### src/rtl/jtsdram_bank_arb.sv
// jtsdram_bank_arb: round-robin arbiter sharing one SDRAM command port
// between four bank requesters (bank 0 read/write, banks 1-3 read-only).
// Grant latency 1 cycle from a pending request in IDLE. Requesters are held
// off by keeping req_ack low until the controller accepts. Refresh requests
// block new grants only.
//
// Ports:
//   clk, rst_n                    clock, async active-low reset
//   req_addr[4*AW], req_rd[4]     per-bank address and read request (level)
//   ba0_wr, ba0_din, ba0_din_m    bank 0 write request, data, byte-disable mask
//   req_ack[4], req_rdy[4]        per-bank accept / data-done pulses
//   sdram_*                       command side towards the SDRAM controller
//   rfsh_req, refresh_en          refresh window request / permission
//   busy, err                     grant open / sticky timeout flag
module jtsdram_bank_arb #(
   parameter int AW   = 22,
   parameter int TOUT = 255
) (
   input  logic            clk,
   input  logic            rst_n,
   input  logic [4*AW-1:0] req_addr,
   input  logic [3:0]      req_rd,
   input  logic            ba0_wr,
   input  logic [15:0]     ba0_din,
   input  logic [1:0]      ba0_din_m,
   output logic [3:0]      req_ack,
   output logic [3:0]      req_rdy,
   output logic [AW-1:0]   sdram_addr,
   output logic [1:0]      sdram_ba,
   output logic            sdram_rd,
   output logic            sdram_wr,
   output logic [15:0]     sdram_din,
   output logic [1:0]      sdram_din_m,
   input  logic            sdram_ack,
   input  logic            sdram_rdy,
   input  logic            rfsh_req,
   output logic            refresh_en,
   output logic            busy,
   output logic            err
);

   localparam logic [1:0] ST_IDLE = 2'd0;
   localparam logic [1:0] ST_CMD  = 2'd1;
   localparam logic [1:0] ST_DATA = 2'd2;

   // Abort fires on the edge where the counter would reach TOUT, so a grant
   // stays open for exactly TOUT cycles.
   localparam logic [7:0] TOUT_LAST = 8'(TOUT - 1);

   logic [1:0]    state;
   logic [1:0]    ptr;
   logic [7:0]    cnt;
   logic [3:0]    pend;
   logic [1:0]    pick;
   logic [1:0]    idx;
   logic          pick_vld;
   logic          pick_wr;
   logic [AW-1:0] pick_addr;
   logic          tout_hit;

   // Rotating priority: scan from the farthest candidate back to ptr so the
   // nearest pending bank (starting at ptr) is the last, winning assignment.
   always_comb begin
      pend     = req_rd | {3'b000, ba0_wr};
      pick     = ptr;
      pick_vld = 1'b0;
      idx      = ptr;
      for (int i = 3; i >= 0; i--) begin
         idx = ptr + 2'(i);
         if (pend[idx]) begin
            pick     = idx;
            pick_vld = 1'b1;
         end
      end
      // Bank 0 write wins over its own read; the read stays pending.
      pick_wr   = (pick == 2'd0) && ba0_wr;
      pick_addr = req_addr[int'(pick)*AW +: AW];
   end

   assign tout_hit   = (cnt == TOUT_LAST);
   // Gated by rst_n so refresh is never offered while the arbiter is held in reset.
   assign refresh_en = rst_n && (state == ST_IDLE) && rfsh_req;

   always_ff @(posedge clk or negedge rst_n) begin
      if (!rst_n) begin
         state       <= ST_IDLE;
         ptr         <= 2'd0;
         cnt         <= 8'd0;
         req_ack     <= 4'b0;
         req_rdy     <= 4'b0;
         sdram_addr  <= '0;
         sdram_ba    <= 2'd0;
         sdram_rd    <= 1'b0;
         sdram_wr    <= 1'b0;
         sdram_din   <= 16'd0;
         sdram_din_m <= 2'd0;
         busy        <= 1'b0;
         err         <= 1'b0;
      end else begin
         req_ack <= 4'b0;
         req_rdy <= 4'b0;
         case (state)
            ST_IDLE: begin
               if (!rfsh_req && pick_vld) begin
                  state       <= ST_CMD;
                  sdram_ba    <= pick;
                  sdram_addr  <= pick_addr;
                  sdram_wr    <= pick_wr;
                  sdram_rd    <= !pick_wr;
                  sdram_din   <= ba0_din;
                  sdram_din_m <= ba0_din_m;
                  cnt         <= 8'd0;
                  busy        <= 1'b1;
               end
            end
            ST_CMD, ST_DATA: begin
               cnt <= cnt + 8'd1;
               // sdram_ba holds the granted bank for the life of the grant.
               if (tout_hit) begin
                  err <= 1'b1;
                  if (state == ST_CMD) req_ack[sdram_ba] <= 1'b1;
                  req_rdy[sdram_ba] <= 1'b1;
                  state    <= ST_IDLE;
                  busy     <= 1'b0;
                  sdram_rd <= 1'b0;
                  sdram_wr <= 1'b0;
                  ptr      <= sdram_ba + 2'd1;
               end else if (state == ST_CMD) begin
                  if (sdram_ack) begin
                     req_ack[sdram_ba] <= 1'b1;
                     sdram_rd <= 1'b0;
                     sdram_wr <= 1'b0;
                     if (sdram_rdy) begin
                        req_rdy[sdram_ba] <= 1'b1;
                        state <= ST_IDLE;
                        busy  <= 1'b0;
                        ptr   <= sdram_ba + 2'd1;
                     end else begin
                        state <= ST_DATA;
                     end
                  end
               end else if (sdram_rdy) begin
                  req_rdy[sdram_ba] <= 1'b1;
                  state <= ST_IDLE;
                  busy  <= 1'b0;
                  ptr   <= sdram_ba + 2'd1;
               end
            end
            default: state <= ST_IDLE;
         endcase
      end
   end

endmodule

### config.mk
export PLATFORM = ihp-sg13g2
export DESIGN_NAME = jtsdram_bank_arb
export DESIGN_NICKNAME = d
export VERILOG_FILES = /design/src/rtl/jtsdram_bank_arb.sv
export SDC_FILE = /design/constraint.sdc
export NUM_CORES = 1
export LEC_CHECK = 0
export ABC_AREA = 1
export BUFFER_PORTS_ARGS = -buffer_cell sg13g2_buf_2
export CORE_MARGIN = 20
export CORE_UTILIZATION = 45
export DETAILED_ROUTE_END_ITERATION = 6
export GPL_TIMING_DRIVEN = 0
export PLACE_DENSITY = 0.75
export SLEW_MARGIN = 10
export SYNTH_ARGS = -nofsm -noshare
export SYNTH_HDL_FRONTEND = slang
export SYNTH_SLANG_ARGS = --single-unit
### constraint.sdc
create_clock -name clk -period 1.5 [get_ports clk]
set_input_delay 0.225 -clock clk [delete_from_list [all_inputs] [get_ports clk]]
set_output_delay 0.225 -clock clk [all_outputs]
set_load 0.02 [all_outputs]
## Yosys cells after proc, flatten, opt, wreduce, memory -nomap -nowiden

Index checks and enable logic that the tools add are counted.

- Bits in registers: 66
- Memory bits (read-only): 0
- Latch bits: 0
- Input bits: 116
- Memory bits (writable): 0
- Word-level logic and storage cells: 108
- Output and inout port bits: 55
- Memories kept: 0

- Reductions and logical operators: 18
- $lt $le $gt $ge: 6
- Add/subtract/negate cells: 5
- Shift-type cells: 1
- Eq/ne operators: 9
- Multiply operators: 1
- Bitwise logic cells: 1
- Mux-type cells: 54
- Divide/modulo/power cells: 0

Operators by type and width:

| operator | count |
|---|---|
| 88-bit by 8-bit indexed part select with 22-bit output | 1 |
| 4-bit 2-to-1 mux | 10 |
| 2-bit 2-to-1 mux | 14 |
| 1-bit 2-to-1 mux | 19 |
| 8-bit case mux with 2 select lines | 1 |
| 2-bit by 3-bit < comparator with 1-bit output, second input constant | 5 |
| 3-bit != test, second input constant | 3 |
| 8-bit by 1-bit adder with 8-bit output, second input constant | 1 |
| 1-bit binary-select mux with 2-bit select | 4 |
| 8-bit equality test, second input constant | 1 |
| 8-bit 2-to-1 mux | 1 |
| 4-bit != test, second input constant | 2 |
| 2-bit AND reduction | 4 |
| 2-bit by 4-bit multiplier with 6-bit output, second input constant | 1 |
| 1-bit case mux with 2 select lines | 3 |
| 3-bit AND reduction | 2 |
| 1-bit logical AND | 5 |
| 2-bit by 1-bit adder with 2-bit output, second input constant | 2 |
| 2-bit adder, second input constant | 2 |
| 2-bit zero test | 2 |
| 4-bit by 1-bit bitwise OR with 4-bit output | 1 |
| 2-bit case mux with 2 select lines | 1 |
| 4-bit AND reduction | 1 |
| 1-bit demux with 2-bit select | 1 |
| other kinds (7) | 8 |

## Logic depth before layout (Yosys ltp)

- Word-level depth: 12
- Gate-level depth with buffers: 16

## Worst setup path before layout

No wires, ideal clock.

- Kind: flip-flop to flip-flop
- Start: register ptr[0]
- End: register sdram_addr[10]
- Setup slack: 300 ps
- Cell stages (with the launch flop): 15
- Arrival: 1,081 ps
- Required time: 1,380 ps
- Period minus slack after synthesis: 1,200 ps
- Path buffers: 4
- Cells stage by stage: dfrbpq_1 > buf_8 > xnor2_1 > inv_2 > nor2_2 > nor2b_2 > nand2_1 > nand2_2 > buf_8 > buf_16 > buf_8 > o21ai_1 > nand2_1 > nand3_1 > nand2_1

- Word-level cells in the longest chain between the ends: 9
- Elaborated cells on any way between the ends: 23
- Those cells by class: add/sub (3); mul (1); shift (1); mux (16); reduce/logical (2)

Ends and longest elaborated chain:

| what | RTL line | text |
|---|---|---|
| from (decl) | 51 | `logic [1:0] ptr;` |
| from (signal assigned) | 127 | `ptr <= sdram_ba + 2'd1;` |
| from (signal assigned) | 137 | `ptr <= sdram_ba + 2'd1;` |
| from (signal assigned) | 146 | `ptr <= sdram_ba + 2'd1;` |
| 2-bit adder | 69 | `idx = ptr + 2'(i);` |
| 1-bit binary-select mux with 2-bit select | 70 | `if (pend[idx]) begin` |
| 1-bit 2-to-1 mux (not written as such) | 70 |  |
| 2-bit 2-to-1 mux or 1-bit 2-to-1 mux (tied branches) (4 in a row) | 70 |  |
| 2-bit by 4-bit multiplier with 6-bit output or 1-bit logical AND (tied branches) | 77, 104 |  |
| 88-bit by 8-bit indexed part select with 22-bit output or 2-bit AND reduction (tied branches) | n/a |  |
| to (signal assigned) | 107 | `sdram_addr <= pick_addr;` |
| to (decl) | 28 | `output logic [AW-1:0] sdram_addr,` |

Parallel ways exist; a longest one is shown, timed or not. The select of a mux whose other input is x is not followed.
A chain may end at the register's enable or synchronous reset.

## Worst setup path in the final report

- Start: register ptr[0]
- End: register sdram_addr[4]

Same word-level chain as after synthesis.

==> report_table.html <==
<table>
<tr><th>Metric</th><th>Value</th></tr>
<tr><th colspan="2">Placement</th></tr>
<tr><td>Detailed-placement wirelength estimate</td><td>14.8 mm</td></tr>
<tr><td>Placement Cell Area</td><td>0.00867 mm²</td></tr>
<tr><td>Count of buffers from port buffering</td><td>170</td></tr>
<tr><td>RD Place Congestion</td><td>0.601</td></tr>
<tr><th colspan="2">Timing</th></tr>
<tr><td>Number of hold violations in the final report</td><td>0</td></tr>
<tr><td>Worst Tran Pin Value</td><td>0.266 ns</td></tr>
<tr><td>Clock Skews</td><td>0.00522 ns</td></tr>
<tr><td>Max-fanout violation count</td><td>1</td></tr>
<tr><td>Min Tclk post-route</td><td>1.52 ns</td></tr>
<tr><td>Unrepaired setup endpoints after global routing</td><td>true</td></tr>
<tr><td>Final cycle utilization of the critical path</td><td>102%</td></tr>
<tr><td>Worst setup slack after layout</td><td>-0.0225 ns</td></tr>
<tr><td>Count of endpoints failing setup in the final report</td><td>1</td></tr>
<tr><td>Number of max-slew violations in the final report</td><td>0</td></tr>
<tr><td>Maximum clock rate</td><td>657 MHz</td></tr>
<tr><td>Worst slew margin</td><td>89.4%</td></tr>
<tr><th colspan="2">Flow run</th></tr>
<tr><td>Total of max-cap violations</td><td>0</td></tr>
<tr><th colspan="2">Clocking</th></tr>
<tr><td>Clock transition at the register clock pins on the worst setup and hold paths after CTS</td><td>0.03 ns</td></tr>
<tr><td>Root buffer cell</td><td>buf_4</td></tr>
<tr><td>H-tree depth reported by CTS</td><td>4</td></tr>
<tr><td>Clock insertion delay at the later pin of the skew report</td><td>0.33 ns</td></tr>
<tr><td>Total clock sinks</td><td>66</td></tr>
<tr><td>Buffer levels on the longest clock path</td><td>2</td></tr>
<tr><td>Cts hold-fix bufs</td><td>0</td></tr>
<tr><td>TritonCTS clock tree</td><td>done</td></tr>
<tr><td>CTS Buf Count</td><td>17</td></tr>
<tr><th colspan="2">Synthesis</th></tr>
<tr><td>Net count after synthesis</td><td>580</td></tr>
<tr><td>Leading cell types by total area after synthesis</td><td>dfrbpq_1 47%, nand2_1 13%, nor2b_1 6.8%</td></tr>
<tr><td>Synthesis-stage register bit count</td><td>66</td></tr>
<tr><td>Warnings from Yosys</td><td>1</td></tr>
<tr><td>Fraction of post-synthesis cell area in the top cell type by area</td><td>46.9%</td></tr>
<tr><td>Synth Area per Inst</td><td>14.9 µm²</td></tr>
<tr><td>Number of distinct library cells after synthesis</td><td>28</td></tr>
<tr><td>Summed instance area of the synthesized netlist</td><td>0.00689 mm²</td></tr>
<tr><td>Cell type with the largest total area after synthesis</td><td>dfrbpq_1</td></tr>
<tr><td>Share of the yosys chip area belonging to registers</td><td>46.9%</td></tr>
<tr><td>Gate Count Post-Synth</td><td>464</td></tr>
<tr><th colspan="2">Finish</th></tr>
<tr><td>Fraction of final layout cells sized beyond drive strength 1</td><td>36.8%</td></tr>
<tr><td>Most used cells in the layout excluding fill and tap cells</td><td>178 x buf_2, 114 x nand2_1, 64 x dfrbpq_1, 49 x nor2b_1, 37 x inv_1</td></tr>
<tr><td>Net total in the final layout</td><td>813</td></tr>
<tr><td>Final antenna diode count</td><td>0</td></tr>
<tr><td>Area overhead of the layout relative to synthesis</td><td>39.7%</td></tr>
<tr><td>Most frequent standard cell in the layout excluding fill and tap cells</td><td>buf_2</td></tr>
<tr><td>Post-route standard cell area excluding fillers</td><td>0.00963 mm²</td></tr>
<tr><th colspan="2">Floorplanning</th></tr>
<tr><td>Num rows</td><td>32</td></tr>
<tr><td>Floorplan core area</td><td>0.0149 mm²</td></tr>
<tr><td>Die span in y</td><td>164 µm</td></tr>
<tr><td>Tap Cells</td><td>0</td></tr>
<tr><td>Die span in x</td><td>164 µm</td></tr>
<tr><td>Starting Density</td><td>46.2%</td></tr>
<tr><td>Total die area</td><td>0.0268 mm²</td></tr>
<tr><td>Ports placed on the boundary</td><td>171</td></tr>
<tr><th colspan="2">GRT</th></tr>
<tr><td>GRT Overall Usage</td><td>9.09%</td></tr>
<tr><td>Maximum number of pins on one net before global-route repair</td><td>17</td></tr>
<tr><td>Sum of overflow across all layers after global routing</td><td>0</td></tr>
<tr><td>Initial antenna violation count</td><td>0</td></tr>
<tr><td>Via count of the first global-routing pass</td><td>3896</td></tr>
<tr><td>Global-route wire length before repair</td><td>26.9 mm</td></tr>
<tr><th colspan="2">Detailed routing</th></tr>
<tr><td>Final wirelength</td><td>18.2 mm</td></tr>
<tr><td>Number of DRC violations after detailed-routing iteration 0</td><td>165</td></tr>
<tr><td>DRT Metal2 WL</td><td>9.78 mm</td></tr>
<tr><td>Average via count per standard cell</td><td>5.42</td></tr>
<tr><td>Amount of wire on Metal3 after detailed routing</td><td>7.95 mm</td></tr>
<tr><td>Max Used Layer</td><td>Metal4</td></tr>
<tr><td>Number of search-and-repair iterations in the first detailed-routing pass</td><td>4</td></tr>
<tr><td>WL per Instance</td><td>25.7 µm</td></tr>
<tr><td>Metal4 wire len</td><td>488 µm</td></tr>
<tr><td>Via count</td><td>3845</td></tr>
<tr><td>Number of nets with antenna violations after routing</td><td>0</td></tr>
<tr><td>DRC violations left</td><td>0</td></tr>
<tr><th colspan="2">Worst setup path</th></tr>
<tr><td>Data arrival time of the critical path</td><td>1.74 ns</td></tr>
<tr><td>Data required time of the critical path</td><td>1.71 ns</td></tr>
<tr><td>Startpoint class of the critical path</td><td>register</td></tr>
<tr><td>Worst path max stage delay</td><td>0.21 ns</td></tr>
<tr><td>Worst-path cell chain</td><td>buf_16, inv_8, nand2_1, nand2_2, nand2_1, nand3_1, nand2_2, nand2_2, buf_8, buf_16, buf_16, buf_16, buf_16, o21ai_1, nand2_1, nand3_1, nand2_1</td></tr>
<tr><td>CP Class</td><td>reg -&gt; reg</td></tr>
<tr><td>Crit Path Max Fanout</td><td>8</td></tr>
<tr><td>Cell with the largest stage delay on the worst path</td><td>dfrbpq_2</td></tr>
<tr><td>Endpoint class of the critical path</td><td>register</td></tr>
<tr><td>Most Frequent Cell on Critical Path</td><td>buf_16</td></tr>
<tr><th colspan="2">Power and ir drop</th></tr>
<tr><td>Worst IR Drop VDD</td><td>0.0265 V</td></tr>
<tr><td>Pleak</td><td>0.400 µW</td></tr>
<tr><td>Total Power Consumption</td><td>10000 µW</td></tr>
<tr><td>Total power per unit cell area</td><td>1040 mW/mm²</td></tr>
<tr><th colspan="2">Hold path</th></tr>
<tr><td>Kind of path behind the tightest hold check</td><td>in -&gt; reg</td></tr>
<tr><th colspan="2">Outcome</th></tr>
<tr><td>Result of the run</td><td>complete, but fails checks</td></tr>
<tr><td>Violations in the final reports</td><td>max-fanout violations, negative setup slack</td></tr>
</table>
## power breakdown
part / internal (µW) / switching [µW]
logic: 2540 / 2560
clock network: 830 / 533
registers: 3320 / 246
## Yosys cell counts, drive strengths merged
library cell / number
nand3b: 1
o21ai: 26
nor2: 36
mux2: 18
dfrbpq: 66
and3: 1
xnor2: 1
a21o: 1
nand3: 28
nand4: 2
nor3: 6
buf: 23
a21oi: 29
nand2b: 17
nor2b: 53
inv: 26
nand2: 130
## sequential cells by signal (all words and copies together) (netlist names)
name	cells
err	1
sdram_addr	22
ptr	2
req_ack	4
cnt	8
sdram_ba	2
sdram_rd	1
sdram_din_m	2
req_rdy	4
busy	1
sdram_wr	1
state	2
sdram_din	16
## worst paths after layout
check	slack, ns	startpoint	cells past startpoint	end
min in group asynchronous	0.35	rst_n	2	state[0]
max in group asynchronous	0.61	rst_n	4	sdram_din[0]
worst max register to register	-0.02	ptr[0]	17	sdram_addr[4]
worst min register to register	0.28	err	2	err
worst min-delay path	0.05	sdram_rdy	2	state[1]
worst max-delay path	-0.02	ptr[0]	17	sdram_addr[4]
## layer usage
layer	vias to the layer above	GRT usage [%]
Metal1	2016	-
Metal2	1748	22.9
Metal3	81	14.4
Metal4	0	0
Metal5	-	0
## cell type report
class / count / area (µm²)
fill: 799 / 5290
sequential: 66 / 3240
multi-input combinational: 349 / 3190
timing repair buffer: 215 / 2160
buffer: 22 / 410
clock buffer: 17 / 392
inverter: 26 / 161
clock inverter: 14 / 76.2
## repair_timing
item,4_1_cts,5_1_grt
endpoints found under the setup margin,26,27
setup buffers,8,6
pin swaps,10,28
gates resized for setup,41,30
## stage by stage
step | util (%) | std cells | TNS [ns] | hold WS, ns | setup slack (ns)
5_1_grt | 64.6 | 709 | -1.01 | 0.0364 | -0.0884
4_1_cts | 63.2 | 705 | -0.0114 | 0.0394 | -0.00685
6_report | 64.6 | 709 | -0.0225 | 0.0538 | -0.0225
3_3_place_gp | 56.5 | 634 | -0.0240 | 0.271 | -0.0240
3_5_place_dp | 58.1 | 666 | -10.86 | 0.273 | -0.547
2_1_floorplan | - | 464 | 0 | 0.266 | 0.300
## critical path, delay by kind of cell, from the launching register on
| family | cells | cell delay, ns |
|---|---|---|
| simple gates | 9 | 0.59 |
| buf+inv | 7 | 0.49 |
| flops | 1 | 0.21 |
| compound gates | 1 | 0.11 |
## logic make-up (layout without fill, tap and decap cells)
logic type      Yosys count  in the layout  share of synthesized area [%]
simple gates            274            274                           32.5
compound gates           56             56                           7.42
mux                      18             18                           4.74
flops                    66             66                           46.9
buf+inv                  49            294                           8.19
xor+xnor                  1              1                          0.211
Power figures use the tool's default switching activity.
